## config.mk

```make
export PLATFORM = ihp-sg13g2
export DESIGN_NAME = mdu_iter
export DESIGN_NICKNAME = d
export VERILOG_FILES = /design/src/rtl/mdu_iter.sv
export SDC_FILE = /design/constraint.sdc
export NUM_CORES = 1
export LEC_CHECK = 0
export BUFFER_PORTS_ARGS = -buffer_cell sg13g2_buf_2
export CAP_MARGIN = 20
export CORE_UTILIZATION = 45
export DETAILED_ROUTE_END_ITERATION = 10
export GPL_ROUTABILITY_DRIVEN = 0
export GPL_TIMING_DRIVEN = 0
export PLACE_DENSITY = 0.65
export SETUP_SLACK_MARGIN = 0.05
export SLEW_MARGIN = 20
export SYNTH_ARGS = -nofsm -noshare
export SYNTH_HDL_FRONTEND = slang
export SYNTH_SLANG_ARGS = --single-unit
```

## constraint.sdc

```tcl
create_clock -name i_clk -period 3.35 [get_ports i_clk]
set_input_delay 0.335 -clock i_clk [delete_from_list [all_inputs] [get_ports i_clk]]
set_output_delay 0.335 -clock i_clk [all_outputs]
set_load 0.02 [all_outputs]
```

## src/rtl/mdu_iter.sv

```systemverilog
`default_nettype none
// ============================================================================
// mdu_iter : iterative RV32M multiply/divide unit (shift-add / restoring div)
// Rev 1.0
// ============================================================================
module mdu_iter #(
   parameter int XLEN = 32
) (
   input  logic            i_clk,
   input  logic            i_rst,
   input  logic            i_valid,
   output logic            o_ready,
   input  logic [2:0]      i_op,
   input  logic [XLEN-1:0] i_op1,
   input  logic [XLEN-1:0] i_op2,
   output logic            o_valid,
   output logic [XLEN-1:0] o_result,
   output logic            o_busy
);

   localparam int CW = $clog2(XLEN) + 1;

   localparam logic [1:0] ST_IDLE = 2'd0;
   localparam logic [1:0] ST_CALC = 2'd1;
   localparam logic [1:0] ST_DONE = 2'd2;

   localparam logic [2:0] OP_MUL    = 3'd0;
   localparam logic [2:0] OP_MULH   = 3'd1;
   localparam logic [2:0] OP_MULHSU = 3'd2;
   localparam logic [2:0] OP_MULHU  = 3'd3;
   localparam logic [2:0] OP_DIV    = 3'd4;
   localparam logic [2:0] OP_DIVU   = 3'd5;
   localparam logic [2:0] OP_REM    = 3'd6;
   localparam logic [2:0] OP_REMU   = 3'd7;

   logic [1:0]        state_q, state_d;
   logic [CW-1:0]     cnt_q, cnt_d;
   logic [2:0]        op_q, op_d;
   logic              s1_q, s1_d;
   logic              s2_q, s2_d;
   logic [2*XLEN-1:0] acc_q, acc_d;
   logic [2*XLEN-1:0] a_q, a_d;
   logic [XLEN-1:0]   b_q, b_d;
   logic [XLEN-1:0]   result_q, result_d;
   logic              valid_q, valid_d;

   logic              w_sgn1, w_sgn2;
   logic [XLEN-1:0]   w_mag1, w_mag2;
   logic [XLEN:0]     w_rem_sh;
   logic              w_qbit;
   logic [2*XLEN-1:0] w_prod;
   logic [XLEN-1:0]   w_quot, w_rem;

   always_comb begin
      w_sgn1 = 1'b0;
      w_sgn2 = 1'b0;
      case (i_op)
         OP_MULH, OP_DIV, OP_REM: begin
            w_sgn1 = i_op1[XLEN-1];
            w_sgn2 = i_op2[XLEN-1];
         end
         OP_MULHSU: w_sgn1 = i_op1[XLEN-1];
         default: ;
      endcase
      // Negating 0x80000000 yields 0x80000000, which is the correct unsigned magnitude.
      w_mag1 = w_sgn1 ? (~i_op1 + 1'b1) : i_op1;
      w_mag2 = w_sgn2 ? (~i_op2 + 1'b1) : i_op2;
   end

   always_comb begin
      w_rem_sh = {acc_q[XLEN-1:0], a_q[XLEN-1]};
      w_qbit   = (w_rem_sh >= {1'b0, b_q});
      w_prod   = (s1_q ^ s2_q) ? (~acc_q + 1'b1) : acc_q;
      w_quot   = a_q[XLEN-1:0];
      w_rem    = acc_q[XLEN-1:0];
   end

   always_comb begin
      state_d  = state_q;
      cnt_d    = cnt_q;
      op_d     = op_q;
      s1_d     = s1_q;
      s2_d     = s2_q;
      acc_d    = acc_q;
      a_d      = a_q;
      b_d      = b_q;
      result_d = result_q;
      valid_d  = 1'b0;

      case (state_q)
         ST_IDLE: begin
            if (i_valid) begin
               state_d = ST_CALC;
               cnt_d   = '0;
               op_d    = i_op;
               s1_d    = w_sgn1;
               s2_d    = w_sgn2;
               acc_d   = '0;
               a_d     = {{XLEN{1'b0}}, w_mag1};
               b_d     = w_mag2;
            end
         end

         ST_CALC: begin
            if (cnt_q == CW'(XLEN)) begin
               state_d = ST_DONE;
               valid_d = 1'b1;
               case (op_q)
                  OP_MUL:                      result_d = w_prod[XLEN-1:0];
                  OP_MULH, OP_MULHSU, OP_MULHU: result_d = w_prod[2*XLEN-1:XLEN];
                  OP_DIV:  result_d = (b_q == '0) ? {XLEN{1'b1}}
                                    : ((s1_q ^ s2_q) ? (~w_quot + 1'b1) : w_quot);
                  OP_DIVU: result_d = (b_q == '0) ? {XLEN{1'b1}} : w_quot;
                  // Zero divisor leaves |op1| in the remainder, so re-signing restores op1.
                  OP_REM:  result_d = s1_q ? (~w_rem + 1'b1) : w_rem;
                  default: result_d = w_rem;
               endcase
            end else begin
               cnt_d = cnt_q + 1'b1;
               if (op_q[2]) begin
                  acc_d = {{(XLEN-1){1'b0}}, (w_qbit ? (w_rem_sh - {1'b0, b_q}) : w_rem_sh)};
                  a_d   = {{XLEN{1'b0}}, a_q[XLEN-2:0], w_qbit};
               end else begin
                  if (b_q[0]) begin
                     acc_d = acc_q + a_q;
                  end
                  a_d = {a_q[2*XLEN-2:0], 1'b0};
                  b_d = {1'b0, b_q[XLEN-1:1]};
               end
            end
         end

         ST_DONE: state_d = ST_IDLE;

         default: state_d = ST_IDLE;
      endcase
   end

   always_ff @(posedge i_clk) begin
      if (!i_rst) begin
         state_q  <= ST_IDLE;
         cnt_q    <= '0;
         op_q     <= '0;
         s1_q     <= 1'b0;
         s2_q     <= 1'b0;
         acc_q    <= '0;
         a_q      <= '0;
         b_q      <= '0;
         result_q <= '0;
         valid_q  <= 1'b0;
      end else begin
         state_q  <= state_d;
         cnt_q    <= cnt_d;
         op_q     <= op_d;
         s1_q     <= s1_d;
         s2_q     <= s2_d;
         acc_q    <= acc_d;
         a_q      <= a_d;
         b_q      <= b_d;
         result_q <= result_d;
         valid_q  <= valid_d;
      end
   end

   assign o_ready  = (state_q == ST_IDLE);
   assign o_busy   = (state_q != ST_IDLE);
   assign o_valid  = valid_q;
   assign o_result = result_q;

endmodule
`default_nettype wire

```

### Yosys cells after proc, flatten, opt, wreduce, memory -nomap -nowiden

Cells that the tools add are included.

| word-level totals | value |
|---|---|
| input bits | 70 |
| word-level logic and storage cells | 88 |
| output and inout port bits | 35 |
| flip-flop bits (word level) | 206 |

| operators by class | value |
|---|---|
| eq/ne operators | 17 |
| add/subtract/negate cells | 8 |
| bitwise gates (word level) | 6 |
| muxes and demuxes | 31 |
| $lt $le $gt $ge | 1 |
| reduce and logical (&&, ||, !) cells | 15 |

Operators with widths:

| operator | number |
|---|---|
| 64-bit 2-to-1 mux | 8 |
| 32-bit 2-to-1 mux | 9 |
| 64-bit one-hot mux with 2 select lines | 2 |
| 32-bit one-hot mux with 5 select lines | 1 |
| 32-bit by 1-bit adder with 32-bit output, second input constant | 4 |
| 32-bit inverter | 4 |
| 64-bit by 1-bit adder with 64-bit output, second input constant | 1 |
| 64-bit adder | 1 |
| 64-bit inverter | 1 |
| 32-bit one-hot mux with 2 select lines | 1 |
| 33-bit by 32-bit >= comparator with 1-bit output | 1 |
| 33-bit 2-to-1 mux | 1 |
| 33-bit by 32-bit subtractor with 33-bit output | 1 |
| 32-bit zero test | 1 |
| 3-bit == test, second input constant | 5 |
| 6-bit 2-to-1 mux | 2 |
| 6-bit one-hot mux with 2 select lines | 1 |
| 3-bit by 2-bit == test with 1-bit output, second input constant | 3 |
| 2-bit != test, second input constant | 4 |
| 2-bit AND reduction | 4 |
| 4-bit AND reduction | 2 |
| 6-bit by 1-bit adder with 6-bit output, second input constant | 1 |
| 3-bit by 1-bit == test with 1-bit output, second input constant | 2 |
| 6-bit == test, second input constant | 1 |
| 12 further kinds | 17 |

### Depth between registers and ports, before layout

Gate-level depths: netlist of the first run.

| depth | value |
|---|---|
| word-level depth | 6 |
| gate-level depth with buffers | 25 |

### Worst setup path after synthesis of the first run

Ideal clock, no wire load.

| timing path | value |
|---|---|
| kind | flip-flop to flip-flop |
| from | register acc_q[1] |
| to | register result_q[31] (netlist: o_result[31]) |
| library setup time | 125 ps |
| slack | 576 ps |
| cell stages (with the launch flop) | 25 |
| clock period less this slack | 2,774 ps |
| arrival | 2,650 ps |
| data required time | 3,225 ps |
| path through | dfrbpq_1 buf_8 buf_8 or3_1 buf_4 nor4_2 and2_1 buf_4 and4_1 buf_8 and4_2 nand3_1 buf_4 nor4_2 and2_2 nand2b_2 nor3_2 nand2b_2 nor3_2 and2_1 a21oi_2 xor2_1 a221oi_1 and2_1 a21oi_2 |

| on the way | value |
|---|---|
| word-level cells in the longest chain between the ends | 4 |
| elaborated cells on any way between the ends | 7 |
| those cells by class | 2 x add/sub; 3 x mux; 2 x bitwise |

RTL lines:

| item | line | source |
|---|---|---|
| start: declaration | 41 | `logic [2*XLEN-1:0] acc_q, acc_d;` |
| start signal: assignment | 146 | `acc_q <= '0;` |
| start signal: assignment | 157 | `acc_q <= acc_d;` |
| 64-bit inverter / 32-bit inverter (equally long branches) | 73, 115 |  |
| 64-bit by 1-bit adder with 64-bit output / 32-bit by 1-bit adder with 32-bit output (equally long branches) | 73, 115 |  |
| 64-bit 2-to-1 mux / 32-bit 2-to-1 mux (equally long branches) | 73, 115 |  |
| 32-bit one-hot mux with 5 select lines * | 108 | `case (op_q)` |
| end signal: assignment | 160 | `result_q <= result_d;` |
| end: declaration | 44 | `logic [XLEN-1:0] result_q, result_d;` |

Mark *: on every way between the ends. The rest lies on a longest branch, timed or not.
A chain may end at the register's enable or synchronous reset.

### Worst setup path in the final report of the first run

Same ends and word-level chain as after synthesis.

==> results.md, run 1 <==
* Fraction of layout cells with a size suffix above 1 at 0.0792
* PnR worst setup slack at -0.0348 ns
* Hold WS at 0.283 ns
* CTS tree: built
* Seq/Total Area, Yosys at 0.286
* Worst slew pin tran at between 0.5 and 0.6 ns
* Critical path peak fanout at 6
* Final min period at ~3.4 ns
* Worst Path Class, Setup: reg -> reg
* Hold-fix buffers, CTS at 0
* Global-route wire length before repair at between 150 and 200 mm
* Metal4 wire length at between 10 and 15 mm
* DR WL Metal3 at about 51 mm
* Die W at 315 um
* Max layer used: Metal5
* Synthesized area per cell at roughly 12 sq um
* Placed insts at 3368
* Worst path arrival time at roughly 3.5 ns
* Register Area at 10100 sq um
* FF-to-FF setup slack at -0.03 ns
* Ys Warns at 1
* Nets at approximately 3.5k
* Vias at around 23k
* Wl on Metal2 at between 40 and 50 mm
* Layout area overhead at 17.5%
* Ant. Diodes at 0
* FF-to-FF Start: acc_q[1]
* Non-filler instance count after layout at 3474
* Yosys reg bits at roughly 210
* Top_reg_cell synth: dfrbpq_1
* Wire per inst at ~32 um
* Violated checks: negative setup slack
* Total CTS buffers at 31
* RSZ-0062 raised after global routing: true
* DIE AREA at 99300 sq um
* # DRC at 0
* IO Pins at ~110
* Hold crit path type: in -> reg
* Initial antenna violation count at 0
* FP Rows at 73
* Relative slew slack at 0.762
* Crit Reg-Reg Endpoint: o_result[31]
* Footprint of the multi-input gates at about 22000 sq um
* Top-count cell post-synth: nor2_1
* Fill cells at ~4.6k
* DR vias/cell at about 6.5
* R2R depth at 25
* Drt first pass iters at 5
* Status: finished with violations
* Worst EP required at between 3 and 4 ns
* F_max at around 0.30 GHz
* Mapped Area at approximately 35000 sq um
* DRT antenna net count at 0
* Largest net degree at the start of global routing at 9
* Global Route Usage Sum at 0.140
* Final setup viols at 1
* Grt total ovfl at 0
* Die height at 315 um
* Max-cap violations at 0
* Hold EP: b_q[31]
* Pwr/cell area at 192 nW/um^2
* HP Start: i_op2[31]
* Area contributors post-synth: dfrbpq_1 29%, o21ai_1 8.8%, nor2_1 8.0%, xnor2_1 7.5%, buf_1 6.6%
* Number of global-route vias before repair at about 21k
* Pins over their fanout limit at 0
* Core box area at 77200 sq um
* Post-Route WL at around 110 mm
* Worst setup SP type: register
* Clk root buf: buf_16
* Top-area cell type share of the netlist area at 0.286
* Drt initial violations at approximately 2.2k
* Port buffer count at 94
* Worst hold path cell count at 3
* Endpoints failing hold at 0
* Tapcell Cnt at 0
* Cell accounting for the most synthesized area: dfrbpq_1
* Max Slew Vio Count at 0
* Leakage at approximately 2400 nW
* CTS HTree Levels at 2
* Clk Latency, worst-skew pair at roughly 0.26 ns
* Worst-case clock skew at around 0.0096 ns
* Post-route clock period utilization at 1.01
* Critical Path End Type: register
* Maximum clock insertion buffer count at 3
* Worst-path clk slew at approximately 0.020 ns
* Sink Count at between 200 and 250
* Initial Util at 0.457
* Mapped Cells at ~2.9k
* VDD IR max at slightly above 10 mV
* Post-synthesis cell type count at 38
* Synth top cells by count: 387 x nor2_1, 343 x o21ai_1, 323 x buf_1
* Hpwl dp at 91.1 mm
[worst max-delay path, cell delays in order, from the launching register on]
cell and delay, ns:
dfrbpq_2 0.18, buf_8 0.08, buf_16 0.07, buf_16 0.07
or3_1 0.21, buf_8 0.11, nor4_2 0.16, and2_1 0.15
buf_8 0.08, and4_1 0.18, buf_8 0.10, and4_2 0.19
nand3_1 0.09, buf_4 0.11, nor4_2 0.14, and2_2 0.15
nand2b_2 0.07, nor3_2 0.12, nand2b_2 0.08, nor3_2 0.09
and2_2 0.14, a21oi_2 0.07, xor2_1 0.13, a221oi_1 0.29
and2_1 0.16, a21oi_2 0.06
[how the worst max path moves through the flow]
stage / from / endpoint / slack [ns] / cells past startpoint
3_3_place_gp: acc_q[4] / acc_q[63] / 0.03 / 23
6_report: acc_q[1] / o_result[31] / -0.03 / 25
5_1_grt: acc_q[1] / o_result[31] / -0.14 / 25
2_1_floorplan: acc_q[1] / o_result[31] / 0.58 / 24
4_1_cts: acc_q[4] / acc_q[61] / 0.04 / 26
3_5_place_dp: acc_q[4] / acc_q[63] / -0.22 / 24
[cells in the final DEF, fill, tap and decap left out, types with 63 or more instances in the layout]
cell type and n:
a22oi_1 107, a21oi_1 243, nand2b_1 64, o21ai_1 343, dfrbpq_1 205, buf_2 148, tiehi 206, nand2_1 212
inv_1 101, xnor2_1 183, nor3_1 92, buf_1 562, nor2_1 386, xor2_1 102, nand3_1 63
[final cells by class]
cell class,count,share of cell area
Multi-Input combinational cell,2173,0.520
Buffer,389,0.0776
Timing Repair Buffer,364,0.0735
Inverter,102,0.0134
Sequential cell,206,0.243
Clock buffer,33,0.0361
Tie cell,206,0.0360
Clock inverter,1,0.000175
[state kept, by name, indices dropped and copies added (netlist names)]
name / flops
o_valid: 1
acc_q: 64
s1_q: 1
s2_q: 1
state_q: 2
o_result: 32
a_q: 64
op_q: 3
cnt_q: 6
b_q: 32
[report_power, final]
part / total (W) / switching [W] / internal, W
sequential: 0.00349 / 0.0000210 / 0.00347
clock: 0.00225 / 0.000810 / 0.00143
combinational: 0.00222 / 0.00140 / 0.000818
total: 0.00796 / 0.00223 / 0.00572
[timing repair]
action / 4_1_cts / 5_1_grt
pin swaps: 9 / 27
endpoints found under the setup margin: 34 / 43
setup buffers: 9 / 63
gates resized for setup: 15 / 49
[stage by stage]
step                setup WS [ns]  setup TNS (ns)  total power, W   util  instance area (sq um)
global placement           0.0306               0         0.00540  0.488                  37700
global route               -0.136          -0.320         0.00823  0.537                  41500
floorplan                   0.576               0         0.00491      -                  36800
detailed placement         -0.216           -1.67         0.00556  0.506                  39100
finish                    -0.0348         -0.0348         0.00796  0.537                  41500
CTS                        0.0387               0         0.00780  0.527                  40700
[layer usage]
layer,track usage,vias to the layer above
Metal1,-,10800
Metal2,0.314,10400
Metal3,0.238,1319
Metal4,0.0150,62
Metal5,0.00139,-
[logic make-up (layout without fill, tap and decap cells)]
family,Yosys count,in the layout,synth area share
simple gates,1075,1075,0.261
compound gates,808,808,0.228
buf+inv,491,889,0.105
xor+xnor,285,285,0.117
flops,206,206,0.286
mux,5,5,0.00257
other cells,1,206,0.000205
Power figures use the tool's default switching activity.
==> run 2: changes to the inputs <==
==> constraint.sdc (replaced) <==
create_clock -name i_clk -period 3.67 [get_ports i_clk]
set_input_delay 0.367 -clock i_clk [delete_from_list [all_inputs] [get_ports i_clk]]
set_output_delay 0.367 -clock i_clk [all_outputs]
set_load 0.02 [all_outputs]
==> results.md, run 2 (synthesized netlist as in run 1, its figures left out) <==
* Die W at 315 um
* VDD IR max at about 9.6 mV
* Largest registers: a_q x64, acc_q x64
* Grt total ovfl at 0
* Hold crit path type: reg -> reg
* Max Slew Vio Count at 0
* DIE AREA at 99300 sq um
* Tapcell Cnt at 0
* Clk root buf: buf_16
* Nets at approximately 3.5k
* Wire per inst at around 32 um
* Wl on Metal2 at around 46 mm
* Core box area at just under 80000 sq um
* Critical Path End Type: register
* FF-to-FF setup slack at about 0.18 ns
* Critical path peak fanout at 8
* DR WL Metal3 at 51.0 mm
* Worst-path clk slew at approximately 0.02 ns
* Drt first pass iters at 5
* Die height at between 300 and 400 um
* Largest net degree at the start of global routing at 9
* FP Rows at between 70 and 80
* Commonest non-fill, non-tap cells in the layout: 516 x buf_1, 387 x nor2_1, 343 x o21ai_1
* Pins over their fanout limit at 0
* Pwr/cell area at between 150 and 200 nW/um^2
* Hold WS at just over 0.3 ns
* Post-Route WL at 109 mm
* Crit. Startpoint: acc_q[1]
* CTS tree: built
* Worst-case clock skew at 0.0103 ns
* IO Pins at 105
* Final min period at about 3.5 ns
* Layout area overhead at 15.2%
* Port buffer count at between 90 and 100
* R2R depth at 25
* Max-cap violations at 0
* Fill cells at between 4k and 5k
* Relative slew slack at 0.780
* Worst hold path cell count at 2
* Worst EP required at between 3 and 4 ns
* RSZ-0062 raised after global routing: false
* Number of global-route vias before repair at between 20k and 25k
* F_max at about 0.29 GHz
* Global-route wire length before repair at about 160 mm
* Hpwl dp at ~91 mm
* Vias at 22.3k
* Worst path arrival time at ~3.6 ns
* Global Route Usage Sum at 0.140
* Worst setup SP type: register
* Sink Count at between 200 and 250
* Status: finished clean
* Maximum clock insertion buffer count at 3
* Post-route clock period utilization at 0.952
* Drt initial violations at between 1.5k and 2k
* Initial Util at 0.457
* Final setup viols at 0
* DR vias/cell at between 6 and 7
* Crit Reg-Reg Endpoint: o_result[31]
* Total CTS buffers at 31
* Worst Path Class, Setup: reg -> reg
* # DRC at 0
* DRT antenna net count at 0
* CTS HTree Levels at 2
* Most common cell after layout, fill and taps aside: buf_1
* Leakage at between 2000 and 2500 nW
* Clk Latency, worst-skew pair at roughly 0.26 ns
* Initial antenna violation count at 0
* Ant. Diodes at 0
* Endpoints failing hold at 0
* Setup TNS at 0 ns
* FF-to-FF Start: acc_q[1]
* Worst setup path endpoint: o_result[31]
* Worst slew pin tran at ~0.55 ns
* Metal4 wire length at between 10 and 15 mm
* Fraction of layout cells with a size suffix above 1 at 0.0716
* Hold-fix buffers, CTS at 0
run 2: through the flow:
stage / total power [W] / util / setup slack [ns] / instance area [sq um] / std cells
final: 0.00718 / 0.527 / 0.176 / 40700 / 3409
after global routing: 0.00743 / 0.527 / 0.0518 / 40700 / 3409
after CTS: 0.00711 / 0.526 / 0.0763 / 40600 / 3402
after detailed placement: 0.00508 / 0.506 / 0.104 / 39100 / 3368
after global placement: 0.00493 / 0.488 / 0.351 / 37700 / 3170
after floorplan: 0.00448 / - / 0.896 / 36800 / 3076
run 2: metal layers:
layer,track usage,vias to the layer above,part of all wire
Metal5,0.00139,-,0.0073
Metal3,0.238,1314,0.47
Metal4,0.0150,76,0.097
Metal2,0.313,10200,0.43
Metal1,-,10700,-
run 2: cell type report:
class,count,area (sq um),area share
multi-input cells,2173,21500,0.529
flip-flops and latches,206,10100,0.248
plain buffers,389,3160,0.0776
clock inverters,1,7.26,0.000178
tie cells,206,1500,0.0368
inverters,102,555,0.0136
clock buffers,33,1500,0.0368
repair buffers,299,2360,0.0581
run 2: how the worst min path moves through the flow:
| stage | endpoint | from |
|---|---|---|
| finish | cnt_q[5] | cnt_q[5] |
| CTS | b_q[31] | i_op2[31] |
| floorplan | cnt_q[5] | cnt_q[5] |
| detailed placement | cnt_q[5] | cnt_q[5] |
| global placement | cnt_q[5] | cnt_q[5] |
| global route | op_q[1] | i_op[1] |
run 2: worst max-delay path, cell delays in order (launching register included):
cell and delay (ns):
dfrbpq_1 0.18, buf_8 0.08, buf_8 0.08, buf_2 0.13, or3_1 0.22, buf_4 0.12
nor4_2 0.18, and2_1 0.14, buf_4 0.10, and4_1 0.19, buf_8 0.10, and4_2 0.19
nand3_1 0.09, buf_4 0.11, nor4_2 0.11, and2_2 0.15, nand2b_2 0.07, nor3_2 0.11
nand2b_2 0.09, nor3_2 0.10, and2_1 0.15, a21oi_2 0.07, xor2_1 0.13, a221oi_1 0.27
and2_1 0.16, a21oi_2 0.06
run 2: timing repair:
action                                  in CTS  in global routing
endpoints found under the setup margin       0                 28
resized for setup                            0                 10
setup buffers                                0                  7
run 2: power breakdown:
group          switching, W  internal [W]
clock              0.000741       0.00131
sequential        0.0000189       0.00317
combinational       0.00125      0.000689
==> run 3: changes to the inputs <==
--- a/config.mk
+++ b/config.mk
@@ -5,6 +5,7 @@
 export SDC_FILE = /design/constraint.sdc
 export NUM_CORES = 1
 export LEC_CHECK = 0
+export ABC_AREA = 1
 export BUFFER_PORTS_ARGS = -buffer_cell sg13g2_buf_2
 export CAP_MARGIN = 20
 export CORE_UTILIZATION = 45
==> results.md, run 3 <==
* Grt peak-use layer: Metal2
* Placed insts at roughly 3.4k
* Vias at ~22k
* Worst EP required at 3.88 ns
* Synthesized area per cell at 11.2 sq um
* Port buffer count at between 100 and 150
* Max Slew Vio Count at 0
* Metal4 track demand over resource at 0.00516
* Critical path peak fanout at 8
* Worst setup SP type: register
* F_max at between 0.2 and 0.25 GHz
* Final min period at around 4 ns
* VDD IR max at ~4.6 mV
* Mapped Cells at roughly 3k
* FP Rows at a little over 70
* Tapcell Cnt at 0
* PnR worst setup slack at -0.417 ns
* Yosys reg bits at 206
* Ant. Diodes at 0
* Worst slew pin tran at 0.501 ns
* Drt first pass iters at 5
* Most common cell after layout, fill and taps aside: nand2_1
* Total CTS buffers at 31
* Global-route wire length before repair at between 100 and 150 mm
* Number of global-route vias before repair at 20.4k
* Non-filler instance count after layout at 3575
* Die W at roughly 310 um
* Fraction of layout cells with a size suffix above 1 at 0.107
* Global Route Usage Sum at 0.135
* Nets at 3644
* Top-count cell post-synth: nand2_1
* Worst path arrival time at roughly 4.3 ns
* Top_reg_cell synth: dfrbpq_1
* Relative slew slack at 0.800
* Top-area cell type share of the netlist area at 0.299
* IO Pins at 105
* Initial Util at 0.453
* # DRC at 0
* Util after Layout at 0.535
* RSZ-0062 raised after global routing: true
* Clk Latency, worst-skew pair at roughly 0.33 ns
* Largest net degree at the start of global routing at 9
* Worst-path clk slew at 0.03 ns
* Clk root buf: buf_8
* Post-synthesis cell type count at 35
* Layout area overhead at 18.0%
* Metal3 GRT Util at 0.245
* CTS tree: built
* Worst Path Class, Setup: reg -> reg
* Grt total ovfl at 0
* Ys Warns at 1
* Pre-CTS setup slack at -0.496 ns
* Sink Count at 206
* GR Layer Usage Metal2 at 0.292
* Initial antenna violation count at 1
* Post-route clock period utilization at 1.11
* Endpoints failing hold at 0
* Area contributors post-synth: dfrbpq_1 30%, a21oi_1 12%, nand2_1 11%, o21ai_1 7.7%, nor2_1 7.3%
* Hpwl dp at between 80 and 90 mm
* Crit-path slowest cell: dfrbpq_2
* Leakage at around 2300 nW
* Status: finished with violations
* Mapped Area at between 30000 and 40000 sq um
* Final setup viols at 18
* Hold crit path type: in -> reg
* Worst-case clock skew at between 0.01 and 0.015 ns
* DIE AREA at 95400 sq um
* Seq/Total Area, Yosys at 0.299
* Fill cells at 4662
* Die height at a little over 300 um
* Most used cell, CP: nand2_2
* DRT antenna net count at 0
* Maximum clock insertion buffer count at 3
* CTS HTree Levels at 2
* Commonest non-fill, non-tap cells in the layout: 464 x nand2_1, 422 x a21oi_1, 395 x buf_1
* Cell accounting for the most synthesized area: dfrbpq_1
* DR vias/cell at 6.09
* Post-Route WL at a little over 100 mm
* Max-cap violations at 0
* Drt initial violations at between 1.5k and 2k
* Synth top cells by count: 525 x nand2_1, 437 x a21oi_1, 342 x inv_1
* Pins over their fanout limit at 0
* Wire per inst at 28.5 um
* Pwr/cell area at 180 nW/um^2
* Critical Path End Type: register
* Core box area at around 74000 sq um
* Violated checks: negative setup slack
* Crit path largest cell delay at 0.19 ns
* Largest registers: a_q x64, acc_q x64
==> run 3: cell count changes in the layout (fill, tap and decap cells not counted), sizes merged, moves of 57 or more <==
cell and delta:
o21ai -57, nand2 +329, xnor2 -113, buf -116, nand3 +82, inv +252
xor2 -83, a21oi +187, a22oi -63
==> run 3: timing repair <==
| action | in CTS | in global routing |
|---|---|---|
| hold buffers | 0 | 0 |
| setup buffers | 25 | 74 |
| endpoints found under the setup margin | 64 | 89 |
| gates resized for setup | 36 | 118 |
| pin swaps | 12 | 43 |
==> run 3: final cells by class <==
class | instances | area, sq um | share of cell area
buffer | 245 | 2240 | 0.0563
clock buffer | 33 | 1390 | 0.0348
clock inverter | 1 | 7.26 | 0.000182
inverter | 354 | 2030 | 0.0511
multi-input combinational | 2203 | 19900 | 0.499
sequential | 206 | 10100 | 0.254
tie | 206 | 1500 | 0.0375
timing repair buffer | 327 | 2670 | 0.0671
==> run 3: worst paths after layout <==
check	start	end	slack, ns	depth (start not counted)
worst max-delay path	acc_q[0]	o_result[31]	-0.42	45
worst min register to register	cnt_q[2]	cnt_q[2]	0.28	2
worst min-delay path	i_op[2]	op_q[2]	0.22	3
worst max register to register	acc_q[0]	o_result[31]	-0.42	45
==> run 3: report_power, final <==
part           internal (W)  total [W]  switching (W)
logic              0.000705    0.00201        0.00131
clock network       0.00120    0.00194       0.000732
registers           0.00319    0.00321      0.0000273
==> run 3: layer usage <==
metal   share of wire  routed length, um  vias up
Metal1              -                  -    10900
Metal3           0.49              49500      996
Metal2           0.44              45000     9825
Metal4          0.066               6750       57
Metal5         0.0061                617        -
==> run 3: stage by stage <==
step                      hold slack, ns  setup TNS, ns  total power [W]  cell area [sq um]
final                              0.221          -3.46          0.00716              39800
after floorplan                    0.264              0          0.00443              35300
after global routing               0.195          -8.59          0.00743              39800
after detailed placement           0.282         -13.51          0.00501              37100
after CTS                          0.192          -2.41          0.00698              38800
after global placement             0.275          -5.96          0.00487              36200
==> run 3: kinds of logic after synthesis <==
logic type,Yosys count,share of synthesized area
buffers and inverters,601,0.125
and+or+nand+nor,1305,0.312
AOI/OAI and AO/OA,809,0.225
xor gates and xnor gates,89,0.0383
other,1,0.000215
DFF,206,0.299
==> run 3: critical path: cells and delay by family (launching register included) <==
kind,cells,cell delay [ns]
AND/OR/NAND/NOR,36,3.12
AO/OA/AOI/OAI,3,0.21
buffers and inverters,6,0.41
flip-flops,1,0.19
